[src/rtl/uart_rx_pkg.sv]
// uart_rx_pkg: constants shared by the UART-RX FSM, deserializer and parity checker
package uart_rx_pkg;
  typedef enum logic {PAR_EVEN = 1'b0, PAR_ODD = 1'b1} par_typ_e;
  localparam bit LSB_FIRST = 1'b0;
  localparam bit MSB_FIRST = 1'b1;
  localparam int DATA_W_MIN = 5;
  localparam int DATA_W_MAX = 9;
endpackage

[src/rtl/uart_rx_deser_gen_if.sv]
// uart_rx_deser_gen_if: RX FSM / sampler to deserializer signal bundle
interface uart_rx_deser_gen_if #(
  parameter int DATA_W = 8,
  parameter int PRESCALE_W = 3
);
  logic frame_start;
  logic deser_en;
  logic sampled_bit;
  logic [PRESCALE_W-1:0] edge_cnt;
  logic par_typ;
  logic [DATA_W-1:0] P_DATA;
  logic deser_done;
  logic par_calc;
  logic [3:0] bit_idx;
  logic overrun;
  modport master (
    output frame_start, deser_en, sampled_bit, edge_cnt, par_typ,
    input P_DATA, deser_done, par_calc, bit_idx, overrun
  );
  modport slave (
    input frame_start, deser_en, sampled_bit, edge_cnt, par_typ,
    output P_DATA, deser_done, par_calc, bit_idx, overrun
  );
endinterface

[src/rtl/uart_rx_deser_gen.sv]
// uart_rx_deser_gen: shifts oversampled RX bits into a word, publishes it with parity and a done strobe
module uart_rx_deser_gen
  import uart_rx_pkg::*;
#(
  parameter int DATA_W = 8,
  parameter int PRESCALE_W = 3,
  parameter bit MSB_FIRST = 1'b0
) (
  input logic CLK,
  input logic RST,
  uart_rx_deser_gen_if.slave bus
);
  logic [DATA_W-1:0] shift_q, shift_nxt;
  logic par_acc, cap, full, last;
  if (DATA_W < DATA_W_MIN || DATA_W > DATA_W_MAX) begin : g_bad_width
    $error("uart_rx_deser_gen: DATA_W must be within 5..9");
  end
  assign cap = bus.deser_en & (&bus.edge_cnt);
  assign full = bus.bit_idx == 4'(DATA_W);
  assign last = bus.bit_idx == 4'(DATA_W - 1);
  assign shift_nxt = (MSB_FIRST != LSB_FIRST) ? {shift_q[DATA_W-2:0], bus.sampled_bit}
                                              : {bus.sampled_bit, shift_q[DATA_W-1:1]};
  // frame_start outranks a coincident capture so a new frame always starts clean
  always_ff @(posedge CLK or posedge RST)
    if (RST) begin
      shift_q <= '0;
      par_acc <= 1'b0;
      bus.bit_idx <= '0;
      bus.P_DATA <= '0;
      bus.deser_done <= 1'b0;
      bus.par_calc <= 1'b0;
      bus.overrun <= 1'b0;
    end else begin
      bus.deser_done <= 1'b0;
      if (bus.frame_start) begin
        shift_q <= '0;
        par_acc <= 1'b0;
        bus.bit_idx <= '0;
        bus.overrun <= 1'b0;
      end else if (cap && full) begin
        bus.overrun <= 1'b1;
      end else if (cap) begin
        shift_q <= shift_nxt;
        par_acc <= par_acc ^ bus.sampled_bit;
        bus.bit_idx <= bus.bit_idx + 4'd1;
        if (last) begin
          bus.P_DATA <= shift_nxt;
          bus.par_calc <= par_acc ^ bus.sampled_bit ^ bus.par_typ;
          bus.deser_done <= 1'b1;
        end
      end
    end
endmodule
[src/flat_wrapper.sv]
// flat-port wrapper written by rule: the top's interface ports become plain ports
module uart_rx_deser_gen_flat import uart_rx_pkg::*;
#(
  parameter int DATA_W = 8,
  parameter int PRESCALE_W = 3,
  parameter bit MSB_FIRST = 1'b0
)
  (CLK, RST, bus_frame_start, bus_deser_en, bus_sampled_bit, bus_edge_cnt, bus_par_typ, bus_P_DATA, bus_deser_done, bus_par_calc, bus_bit_idx, bus_overrun);
  uart_rx_deser_gen_if #(.DATA_W(DATA_W), .PRESCALE_W(PRESCALE_W)) bus_i ();
  input logic CLK;
  input logic RST;
  input wire logic [$bits(bus_i.frame_start)-1:0] bus_frame_start;
  input wire logic [$bits(bus_i.deser_en)-1:0] bus_deser_en;
  input wire logic [$bits(bus_i.sampled_bit)-1:0] bus_sampled_bit;
  input wire logic [$bits(bus_i.edge_cnt)-1:0] bus_edge_cnt;
  input wire logic [$bits(bus_i.par_typ)-1:0] bus_par_typ;
  output wire logic [$bits(bus_i.P_DATA)-1:0] bus_P_DATA;
  output wire logic [$bits(bus_i.deser_done)-1:0] bus_deser_done;
  output wire logic [$bits(bus_i.par_calc)-1:0] bus_par_calc;
  output wire logic [$bits(bus_i.bit_idx)-1:0] bus_bit_idx;
  output wire logic [$bits(bus_i.overrun)-1:0] bus_overrun;
  assign bus_i.frame_start = bus_frame_start;
  assign bus_i.deser_en = bus_deser_en;
  assign bus_i.sampled_bit = bus_sampled_bit;
  assign bus_i.edge_cnt = bus_edge_cnt;
  assign bus_i.par_typ = bus_par_typ;
  assign bus_P_DATA = bus_i.P_DATA;
  assign bus_deser_done = bus_i.deser_done;
  assign bus_par_calc = bus_i.par_calc;
  assign bus_bit_idx = bus_i.bit_idx;
  assign bus_overrun = bus_i.overrun;
  uart_rx_deser_gen #(.DATA_W(DATA_W), .PRESCALE_W(PRESCALE_W), .MSB_FIRST(MSB_FIRST)) u_core (.CLK(CLK), .RST(RST), .bus(bus_i));
endmodule
[config.mk]
export PLATFORM = ihp-sg13g2
export DESIGN_NAME = uart_rx_deser_gen_flat
export DESIGN_NICKNAME = d
export VERILOG_FILES = /design/src/rtl/uart_rx_pkg.sv /design/src/rtl/uart_rx_deser_gen_if.sv /design/src/rtl/uart_rx_deser_gen.sv /design/src/flat_wrapper.sv
export SDC_FILE = /design/constraint.sdc
export NUM_CORES = 1
export LEC_CHECK = 0
export BUFFER_PORTS_ARGS = -buffer_cell sg13g2_buf_2
export CAP_MARGIN = 20
export CORE_AREA = 30 30 93 96
export CTS_CLUSTER_SIZE = 7
export DETAILED_ROUTE_END_ITERATION = 8
export DIE_AREA = 0 0 123 126
export PLACE_DENSITY = 0.7
export SLEW_MARGIN = 40
export SYNTH_ARGS = -nofsm -noshare
export SYNTH_HDL_FRONTEND = slang
export SYNTH_SLANG_ARGS = --single-unit
[constraint.sdc]
create_clock -name CLK -period 2.1 [get_ports CLK]
set_input_delay 0.21 -clock CLK [delete_from_list [all_inputs] [get_ports CLK]]
set_output_delay 0.21 -clock CLK [all_outputs]
set_load 0.01 [all_outputs]
# After elaboration in Yosys (flattened, before gate mapping)
# Index checks and enable logic that the tools add are counted.
[word_totals]
register_bits = 24
input_bits = 9
out_inout_bits = 15
elab_cells = 37
[classes]
addsub = 1
eq_ne = 3
mux = 15
bitwise = 5
reduce_logical = 6
[ops]
columns = ["op", "n"]
rows = [
  ["2-to-1 mux 8 bit", 3],
  ["2-to-1 mux 4 bit", 3],
  ["2-to-1 mux 1 bit", 9],
  ["adder 4 x 1 -> 4 bit (second input constant)", 1],
  ["equality test 4 x 3 -> 1 bit (second input constant)", 1],
  ["equality test 4 bit (second input constant)", 1],
  ["AND reduction 4 bit", 1],
  ["nonzero test 2 bit", 2],
  ["AND reduction 3 bit", 1],
  ["!= test 2 bit (second input constant)", 1],
  ["NOT 1 bit", 2],
  ["AND reduction 2 bit", 1],
  ["bitwise XOR 1 bit", 2],
  ["bitwise AND 1 bit", 1],
  ["logical AND 1 bit", 1],
]

# Longest topological paths before layout
# Gate-level depths: netlist (run 1).
[depth]
ltp_word = 5
depth_mapped = 5
ltp_nobuf = 4

# Worst setup path before layout (run 1)
# OpenSTA, ideal clock, no wires.
[synth_timing]
path_kind = "input-to-reg"
startpoint = "input port bus_deser_en"
endpoint = "register u_core.bus.P_DATA[0] (netlist name)"
setup_time_ps = 122
t_arrival_ps = 951
required_ps = 1978
slack_ps = 1027
cell_stages = 5
n_path_buf = 1
path_cell_list = "and4_2 nand4_1 nor3_2 buf_8 mux2_1"
[synth_via]
elab_chain_cells = 4
[synth_rtl]
columns = ["element", "line", "rtl"]
rows = [
  ["from (decl)", "flat_wrapper.sv:13", "input wire logic [$bits(bus_i.deser_en)-1:0] bus_deser_en;"],
  ["bitwise AND 1 bit (*)", "uart_rx_deser_gen.sv:18", "assign cap = bus.deser_en & (&bus.edge_cnt);"],
  ["logical AND 1 bit", "uart_rx_deser_gen.sv:40", "end else if (cap && full) begin"],
  ["NOT 1 bit (no source line)", "n/a", ""],
  ["AND reduction 4 bit (no source line) (*)", "n/a", ""],
]
# Mark *: on every way between the ends. The rest lies on a longest branch, timed or not.
# A chain may end at the register's enable or synchronous reset.

# Worst setup path in the final report (run 1)
[layout_timing]
startpoint = "input port bus_deser_en"
endpoint = "register u_core.bus.P_DATA[4] (netlist name)"
[layout_via]
elab_chain_cells = 4
[layout_rtl]
columns = ["element", "line"]
rows = [
  ["bitwise AND 1 bit (*)", "uart_rx_deser_gen.sv:18"],
  ["logical AND 1 bit", "uart_rx_deser_gen.sv:40"],
  ["NOT 1 bit (no source line)", "n/a"],
  ["AND reduction 4 bit (no source line) (*)", "n/a"],
]
# Marks and branches as above.

==> reports/summary.txt, run 1 <==
Netlist cell types: 17
fmax: 843.2 MHz
simple-gate share of the synthesized area: 15.31%
DRT Pass-1 Iters: 4
Slew @ Worst Pin: 305.4 ps
uppermost layer routed: Metal4
Max H-tree Level: 2
VDD IR max: 2.785 mV
Metal3 wire len: 1392 um
Leak: 129.2 nW
critical path class: in2reg
antenna cells: 0
status: complete, no violations
Final HPWL DP: 2439 um
syn avg cell area: 21.20 um2
CTS Sinks: 23
Resize count post-CTS: 0
share of layout cells above drive strength 1: 25.42%
xor and xnor area share after synthesis: 4.028%
via-per-instance ratio: 5.686
global-route wire length before repair: 4809 um
HP Class: in2reg
complex-gate fraction of the synthesized area: 5.035%
CTS tree: built
RSZ-0062 raised after global routing: false
Fin Setup TNS: 0 ps
std cell rows: 17
WL Metal2: 1671 um
max-fanout violation count: 0
Area Growth Syn to Fin: 15.11%
Crit path required time: 2180 ps
CTS root buf: buf_2
die width: 123 um
Die H: 126 um
Slew Limit Fails: 0
vias in the first global route: 736
Min Hold Slack: 233.2 ps
Worst Setup End Kind: register
endpoints failing setup: 0
total length of routed Metal4 wires: 7 um
mux share of post-synthesis cell area: 10.07%
Synth Warn #: 1
via count: 671
number of CTS-inserted buffers: 5
Post-DRT Antenna Nets: 0
Arr. time, crit path: 1260 ps
Fin Clk Skew: 6.496 ps
final design utilization: 51.72%
layout net count: 128
gr usage total: 2.919%
Critical Path Fanout Max: 8
initial core utilization: 44.93%
R2R Path Start: u_core.bus.bit_idx[0]
largest family of logic cells by synthesized area: simple AND/OR/NAND/NOR gates
total wire length: 3071 um
Clock Tree Buf Depth: 2
Well Taps: 0
top-level port count: 24
Mapped Nets: 94
Die Area: 0.01550 mm2
Setup Fix Bufs, Post-CTS: 0
hold buffer count at CTS: 0
relative slew slack: 87.82%
core area: 0.004010 mm2
sequential element share of the synthesized area: 62.54%
worst skew pair latency: 190 ps
Final Hold Violating Endpoints: 0
crit start category: input pin
Netlist Area Pre-Place: 0.001802 mm2
Hold Startpoint: bus_sampled_bit
GPL Wtd Cong: 0.4984
routed len/inst: 26.03 um
Clock Pin Slew Worst Setup and Hold Paths: 60 ps
First DRT Iteration DRCs: 56
flops & latches, synth: 23
fin crit share: 56.47%
Max-Cap Viols: 0
largest net degree at the start of global routing: 9
initial antenna violation count: 0
IO Port Bufs: 23
CP Launch Point: bus_deser_en
fin crit period: 1186 ps
drt drc: 0
PD cells: 360.4 mW/mm2
total gr overflow: 0
Post-Syn Instances: 85
[per-layer routing]
metal,up-vias,track usage [%]
Metal1,371,-
Metal2,294,7.021
Metal3,6,4.908
Metal4,0,0
Metal5,-,0
[Yosys cell counts]
master	count	area, um2
nand2_1	9	65.32
xnor2_1	3	43.55
buf_1	2	14.52
buf_8	1	23.59
nand3_1	2	18.14
nand2b_1	8	72.58
nor2_1	5	36.29
inv_1	3	16.33
nor4_1	1	10.89
nor2b_1	2	18.14
nand4_1	2	21.77
a21oi_1	10	90.72
and4_2	1	16.33
mux2_1	10	181.4
nor3_2	1	16.33
dfrbpq_1	23	1127
xor2_1	2	29.03
[worst paths after layout]
path / endpoint / slack (ps) / cells after the start
setup / recovery: u_core.bus.P_DATA[4] / 910 / 6
hold / removal: u_core.bus.P_DATA[7] / 230 / 2
setup reg to reg: u_core.bus.P_DATA[4] / 920 / 4
hold reg to reg: u_core.bus.overrun / 300 / 2
max in group asynchronous: u_core.bus.bit_idx[0] / 1340 / 4
min in group asynchronous: u_core.shift_q[3] / 290 / 2
[registers in the layout, indices dropped and copies added, names as in the netlist]
name,cells
u_core.shift_q,7
u_core.bus.bit_idx,4
u_core.par_acc,1
u_core.bus.overrun,1
u_core.bus.P_DATA,8
u_core.bus.deser_done,1
u_core.bus.par_calc,1
[cells by family after synthesis]
kind of cell,count (synthesis)
simple gates,31
flops,23
compound gates,10
mux,10
buf+inv,6
xor+xnor,5
[worst max-delay path, stage by stage]
cell and delay, ps:
buf_2 60, and4_2 200, nand4_1 200, nor3_2 130, buf_1 240, mux2_1 210
[power by group]
group          switching (mW)  internal, mW
clock                  0.0847        0.0490
sequential            0.00112         0.589
combinational          0.0138       0.00982
total                  0.0996         0.648
[stage by stage]
| step | setup slack [ps] | area [um2] | std cells | power (mW) |
|---|---|---|---|---|
| 4_1_cts | 900.2 | 2074 | 118 | 0.7528 |
| 5_1_grt | 830.6 | 2074 | 118 | 0.7682 |
| 6_report | 914.1 | 2074 | 118 | 0.7474 |
| 2_1_floorplan | 1027 | 1802 | 85 | 0.6129 |
| 3_5_place_dp | 705.5 | 2023 | 112 | 0.6248 |
| 3_3_place_gp | 765.6 | 2023 | 112 | 0.6245 |
[area by class of cell]
class                           instances  area, um2
Fill cell                             232       1936
Sequential cell                        23       1127
Multi-Input combinational cell         56      620.5
Timing Repair Buffer                   30      259.5
Clock buffer                            5      45.36
Inverter                                3      16.33
Clock inverter                          1      5.443
[placed cells by master (no fill, tap or decap)]
cell type	synthesis	final
nand3_1	2	2
nor2_1	5	5
nand2b_1	8	8
nor3_2	1	1
xnor2_1	3	3
inv_1	3	4
nand4_1	2	2
a21oi_1	10	10
nor4_1	1	1
xor2_1	2	2
buf_1	2	7
and4_2	1	1
mux2_1	10	10
dfrbpq_1	23	23
buf_2	0	28
nand2_1	9	9
nor2b_1	2	2
Note: power is estimated with default switching activity, not from simulation.
==> inputs of run 2 (changes only) <==
PLACE_DENSITY = 0.73   (was 0.7)
clock period = 0.96 ns   (was 2.1 ns; I/O delays follow)
==> reports/summary.txt, run 2 (synthesis results as in run 1) <==
Hold Startpoint: bus_frame_start
Final Hold Violating Endpoints: 0
Switching Share: 13.39%
gr usage total: 2.919%
number of CTS-inserted buffers: 5
antenna cells: 0
Flop pwr share: 78.6%
DRT Pass-1 Iters: 3
initial core utilization: 44.93%
Worst Setup End Kind: register
crit start category: register
Crit path required time: 1040 ps
initial antenna violation count: 0
endpoints failing setup: 0
max-fanout violation count: 0
total gr overflow: 0
Area Growth Syn to Fin: 21.05%
GPL Wtd Cong: 0.5100
global-route wire length before repair: 4903 um
Critical Path Fanout Max: 8
IO Port Bufs: 23
share of layout cells above drive strength 1: 28.68%
die width: 123 um
relative slew slack: 92.40%
Int Pwr: 1.422 mW
VDD IR max: 4.077 mV
fin crit period: 928.6 ps
logic gate share of total power: 3.5%
hold buffer count at CTS: 0
layout net count: 139
via count: 708
R2R Path Start: u_core.bus.bit_idx[2]
routed len/inst: 24.25 um
CTS Sinks: 23
top flop regs: u_core.bus.P_DATA: 8 flops, u_core.shift_q: 7 flops, u_core.bus.bit_idx: 4 flops
First DRT Iteration DRCs: 29
commonest cells after routing, fill and taps aside: buf_2 (32), dfrbpq_1 (21), buf_1 (13), mux2_1 (10), a21oi_1 (10)
via-per-instance ratio: 5.488
hold path depth: 2
critical path class: reg2reg
Leak: 122.8 nW
Final WS setup: 31.39 ps
Die H: 126 um
Well Taps: 0
Max-Cap Viols: 0
PD cells: 752.9 mW/mm2
Slew @ Worst Pin: 190.5 ps
RSZ-0062 raised after global routing: true
fmax: 1077 MHz
drt drc: 0
core area: 0.004010 mm2
largest net degree at the start of global routing: 9
status: complete, no violations
std cell rows: 17
pre-CTS setup slack: -108.9 ps
Final HPWL DP: 2549 um
clock power share: 17.9%
Max H-tree Level: 2
Min Hold Slack: 69.69 ps
hold endpoint: u_core.bus.bit_idx[2]
CTS root buf: buf_2
Post-DRT Antenna Nets: 0
Arr. time, crit path: 1010 ps
max FFs per register: 8
worst skew pair latency: 190 ps
RR Endpoint: u_core.bus.P_DATA[0]
commonest non-fill, non-tap cell in the layout: buf_2
top-level port count: 24
HP Class: in2reg
fin crit share: 96.73%
Fin Clk Skew: 4.980 ps
final design utilization: 54.39%
sw power: 0.2199 mW
total wire length: 3128 um
Die Area: 0.01550 mm2
Clock Pin Slew Worst Setup and Hold Paths: 60 ps
CTS tree: built
Slew Limit Fails: 0
worst reg2reg path depth: 4
vias in the first global route: 778
largest reg by FF count: u_core.bus.P_DATA
Clock Tree Buf Depth: 2
Fillers: 233
r2r setup slk: 30 ps
-- run 2: layer usage --
layer / global-route usage [%] / wire length [um] / up-vias
Metal4: 0 / 7 / 0
Metal5: 0 / 0 / -
Metal2: 6.902 / 1682 / 316
Metal3: 4.998 / 1438 / 2
Metal1: - / - / 390
-- run 2: metrics by stage --
stage               std cells  area (um2)  setup TNS [ps]  power, mW
floorplan                  85        1802               0      1.341
global placement          122        2117          -598.5      1.371
detailed placement        122        2117          -823.0      1.373
CTS                       128        2168               0      1.652
global route              129        2181          -57.68      1.692
finish                    129        2181               0      1.642
-- run 2: how the worst max path moves through the flow --
stage	start	cells after the start	to
finish	u_core.bus.bit_idx[2]	4	u_core.bus.P_DATA[0]
detailed placement	bus_deser_en	6	u_core.bus.par_calc
global route	u_core.bus.bit_idx[2]	4	u_core.bus.P_DATA[0]
floorplan	bus_deser_en	5	u_core.bus.P_DATA[0]
global placement	bus_deser_en	6	u_core.bus.P_DATA[0]
CTS	u_core.bus.bit_idx[0]	4	u_core.bus.P_DATA[0]
-- run 2: what timing repair did --
| action | CTS | global route |
|---|---|---|
| resized for setup | 0 | 3 |
| setup buffers | 0 | 1 |
| setup endpoints to repair | 0 | 11 |
-- run 2: power groups by stage --
stage	logic (mW)	registers [mW]	clock network (mW)
detailed placement	0.0585	1.31	0
floorplan	0.0262	1.31	0
global placement	0.0566	1.31	0
finish	0.0581	1.29	0.294
CTS	0.0586	1.29	0.306
global route	0.0646	1.29	0.341
-- run 2: worst max-delay path: stages (launching register included) --
cell and delay, ps:
dfrbpq_2 220, nand4_1 160, nor3_2 150, buf_8 120
mux2_1 160
-- run 2: cell type report --
type	instances	area, um2	area share, %
timing repair buffer	41	362.9	16.64
clock inverter	1	5.443	0.2496
sequential	23	1130	51.83
multi-input combinational	56	620.5	28.45
inverter	3	16.33	0.7488
clock buffer	5	45.36	2.080
==> inputs of run 3 (changes only) <==
CORE_AREA = 30 30 103 106   (was 30 30 93 96)
DIE_AREA = 0 0 133 136   (was 0 0 123 126)
PLACE_DENSITY = 0.57   (was 0.73)
==> reports/summary.txt, run 3 (synthesis results as in run 1) <==
Area Growth Syn to Fin: 23.97%
fmax: 1030 MHz
Clock Pin Slew Worst Setup and Hold Paths: 40 ps
max FFs per register: 8
Largest stage delay, worst path: 200 ps
total wire length: 3232 um
Crit-path slowest cell: dfrbpq_2
via-per-instance ratio: 5.622
worst skew pair latency: 190 ps
CTS Sinks: 23
std cell rows: 20
die width: 133 um
top-level port count: 24
GPL Wtd Cong: 0.4836
Max H-tree Level: 2
drt drc: 0
commonest cells after routing, fill and taps aside: buf_2 (25), dfrbpq_1 (20), buf_1 (11), mux2_1 (10)
VDD IR max: 2.936 mV
status: finished with violations
Slew Limit Fails: 0
Arr. time, crit path: 1040 ps
initial antenna violation count: 0
total gr overflow: 0
endpoints failing setup: 3
Slew @ Worst Pin: 181.5 ps
Final Power: 1.749 mW
largest net degree at the start of global routing: 9
Fin Clk Skew: 2.843 ps
design area: 0.002234 mm2
Worst Setup End Kind: register
vias in the first global route: 798
First DRT Iteration DRCs: 18
Final WS setup: -10.74 ps
CTS root buf: buf_4
failing checks: setup timing
hold buffer count at CTS: 0
HP Class: in2reg
relative slew slack: 92.76%
layout net count: 137
global-route wire length before repair: 5090 um
gr usage total: 2.651%
hold path depth: 2
Leak: 212.3 nW
Max-Cap Viols: 0
Crit path required time: 1030 ps
R2R Path Start: u_core.bus.bit_idx[0]
CTS tree: built
worst reg2reg path depth: 4
initial core utilization: 32.88%
max-fanout violation count: 0
cell breakdown of the critical path: nand4_1 -> nor3_2 -> buf_2 -> mux2_1
Final Hold Violating Endpoints: 0
r2r setup slk: -10 ps
RSZ-0062 raised after global routing: true
share of layout cells above drive strength 1: 31.50%
pre-CTS setup slack: -142.6 ps
DRT Pass-1 Iters: 3
RR Endpoint: u_core.bus.P_DATA[7]
Hold Startpoint: bus_frame_start
crit start category: register
Critical Path Fanout Max: 4
Clock Tree Buf Depth: 2
Die Area: 0.01809 mm2
top flop regs: u_core.bus.P_DATA: 8 flops, u_core.shift_q: 7 flops, u_core.bus.bit_idx: 4 flops
hold endpoint: u_core.bus.overrun
Placed Instance Area: 0.002123 mm2
Die H: 136 um
via count: 714
fin crit period: 970.7 ps
Post-DRT Antenna Nets: 0
largest reg by FF count: u_core.bus.P_DATA
IO Port Bufs: 23
Well Taps: 0
number of CTS-inserted buffers: 5
antenna cells: 0
Final HPWL DP: 2608 um
core area: 0.005479 mm2
PD cells: 783.0 mW/mm2
critical path class: reg2reg
commonest non-fill, non-tap cell in the layout: buf_2
fin crit share: 101.1%
routed len/inst: 25.45 um
[run 3: cell count changes in the layout (fill, tap and decap cells not counted), sizes merged]
cell,previous run,this run
buf,46,44
[run 3: how the worst max path moves through the flow]
stage | startpoint | endpoint | cells past startpoint
after floorplan | bus_deser_en | u_core.bus.P_DATA[0] | 5
after global placement | bus_deser_en | u_core.bus.P_DATA[7] | 6
after detailed placement | bus_deser_en | u_core.bus.par_calc | 6
after CTS | u_core.bus.bit_idx[2] | u_core.bus.P_DATA[2] | 4
after global routing | u_core.bus.bit_idx[0] | u_core.bus.P_DATA[7] | 4
final | u_core.bus.bit_idx[0] | u_core.bus.P_DATA[7] | 4
[run 3: routing by layer]
metal	wire length [um]	part of all wire (%)	GRT usage, %	vias to the layer above
Metal3	1346	42	4.251	4
Metal2	1878	58	6.663	319
Metal4	7	0.22	0	0
Metal5	0	0	0	-
Metal1	-	-	-	391
[run 3: final cells by class]
type	instances	area [um2]
Multi-Input combinational cell	56	629.6
Clock inverter	1	5.443
Inverter	3	16.33
Sequential cell	23	1132
Fill cell	346	3246
Timing Repair Buffer	39	377.4
Clock buffer	5	72.58
[run 3: critical path, delay by kind of cell (launching register included)]
family        cells  cell delay [ps]
simple gates      2              360
flops             1              200
mux               1              160
buf+inv           1              130
[run 3: repair_timing]
action	in CTS	in global routing
gates resized for setup	1	6
setup buffers	0	1
setup endpoints to repair	6	15
pin swaps	1	2
[run 3: through the flow]
stage / cells / TNS [ps] / utilization [%] / hold slack [ps]
2_1_floorplan: 85 / 0 / - / 148.7
3_3_place_gp: 120 / -1002 / 38.74 / 281.5
3_5_place_dp: 120 / -1099 / 38.74 / 287.4
4_1_cts: 126 / -28.17 / 40.20 / 79.07
5_1_grt: 127 / -333.7 / 40.76 / 77.17
6_report: 127 / -26.22 / 40.76 / 88.40
[run 3: where the power goes]
part	internal, mW	switching, mW
logic	0.0275	0.0322
clock network	0.195	0.195
registers	1.30	0.00180
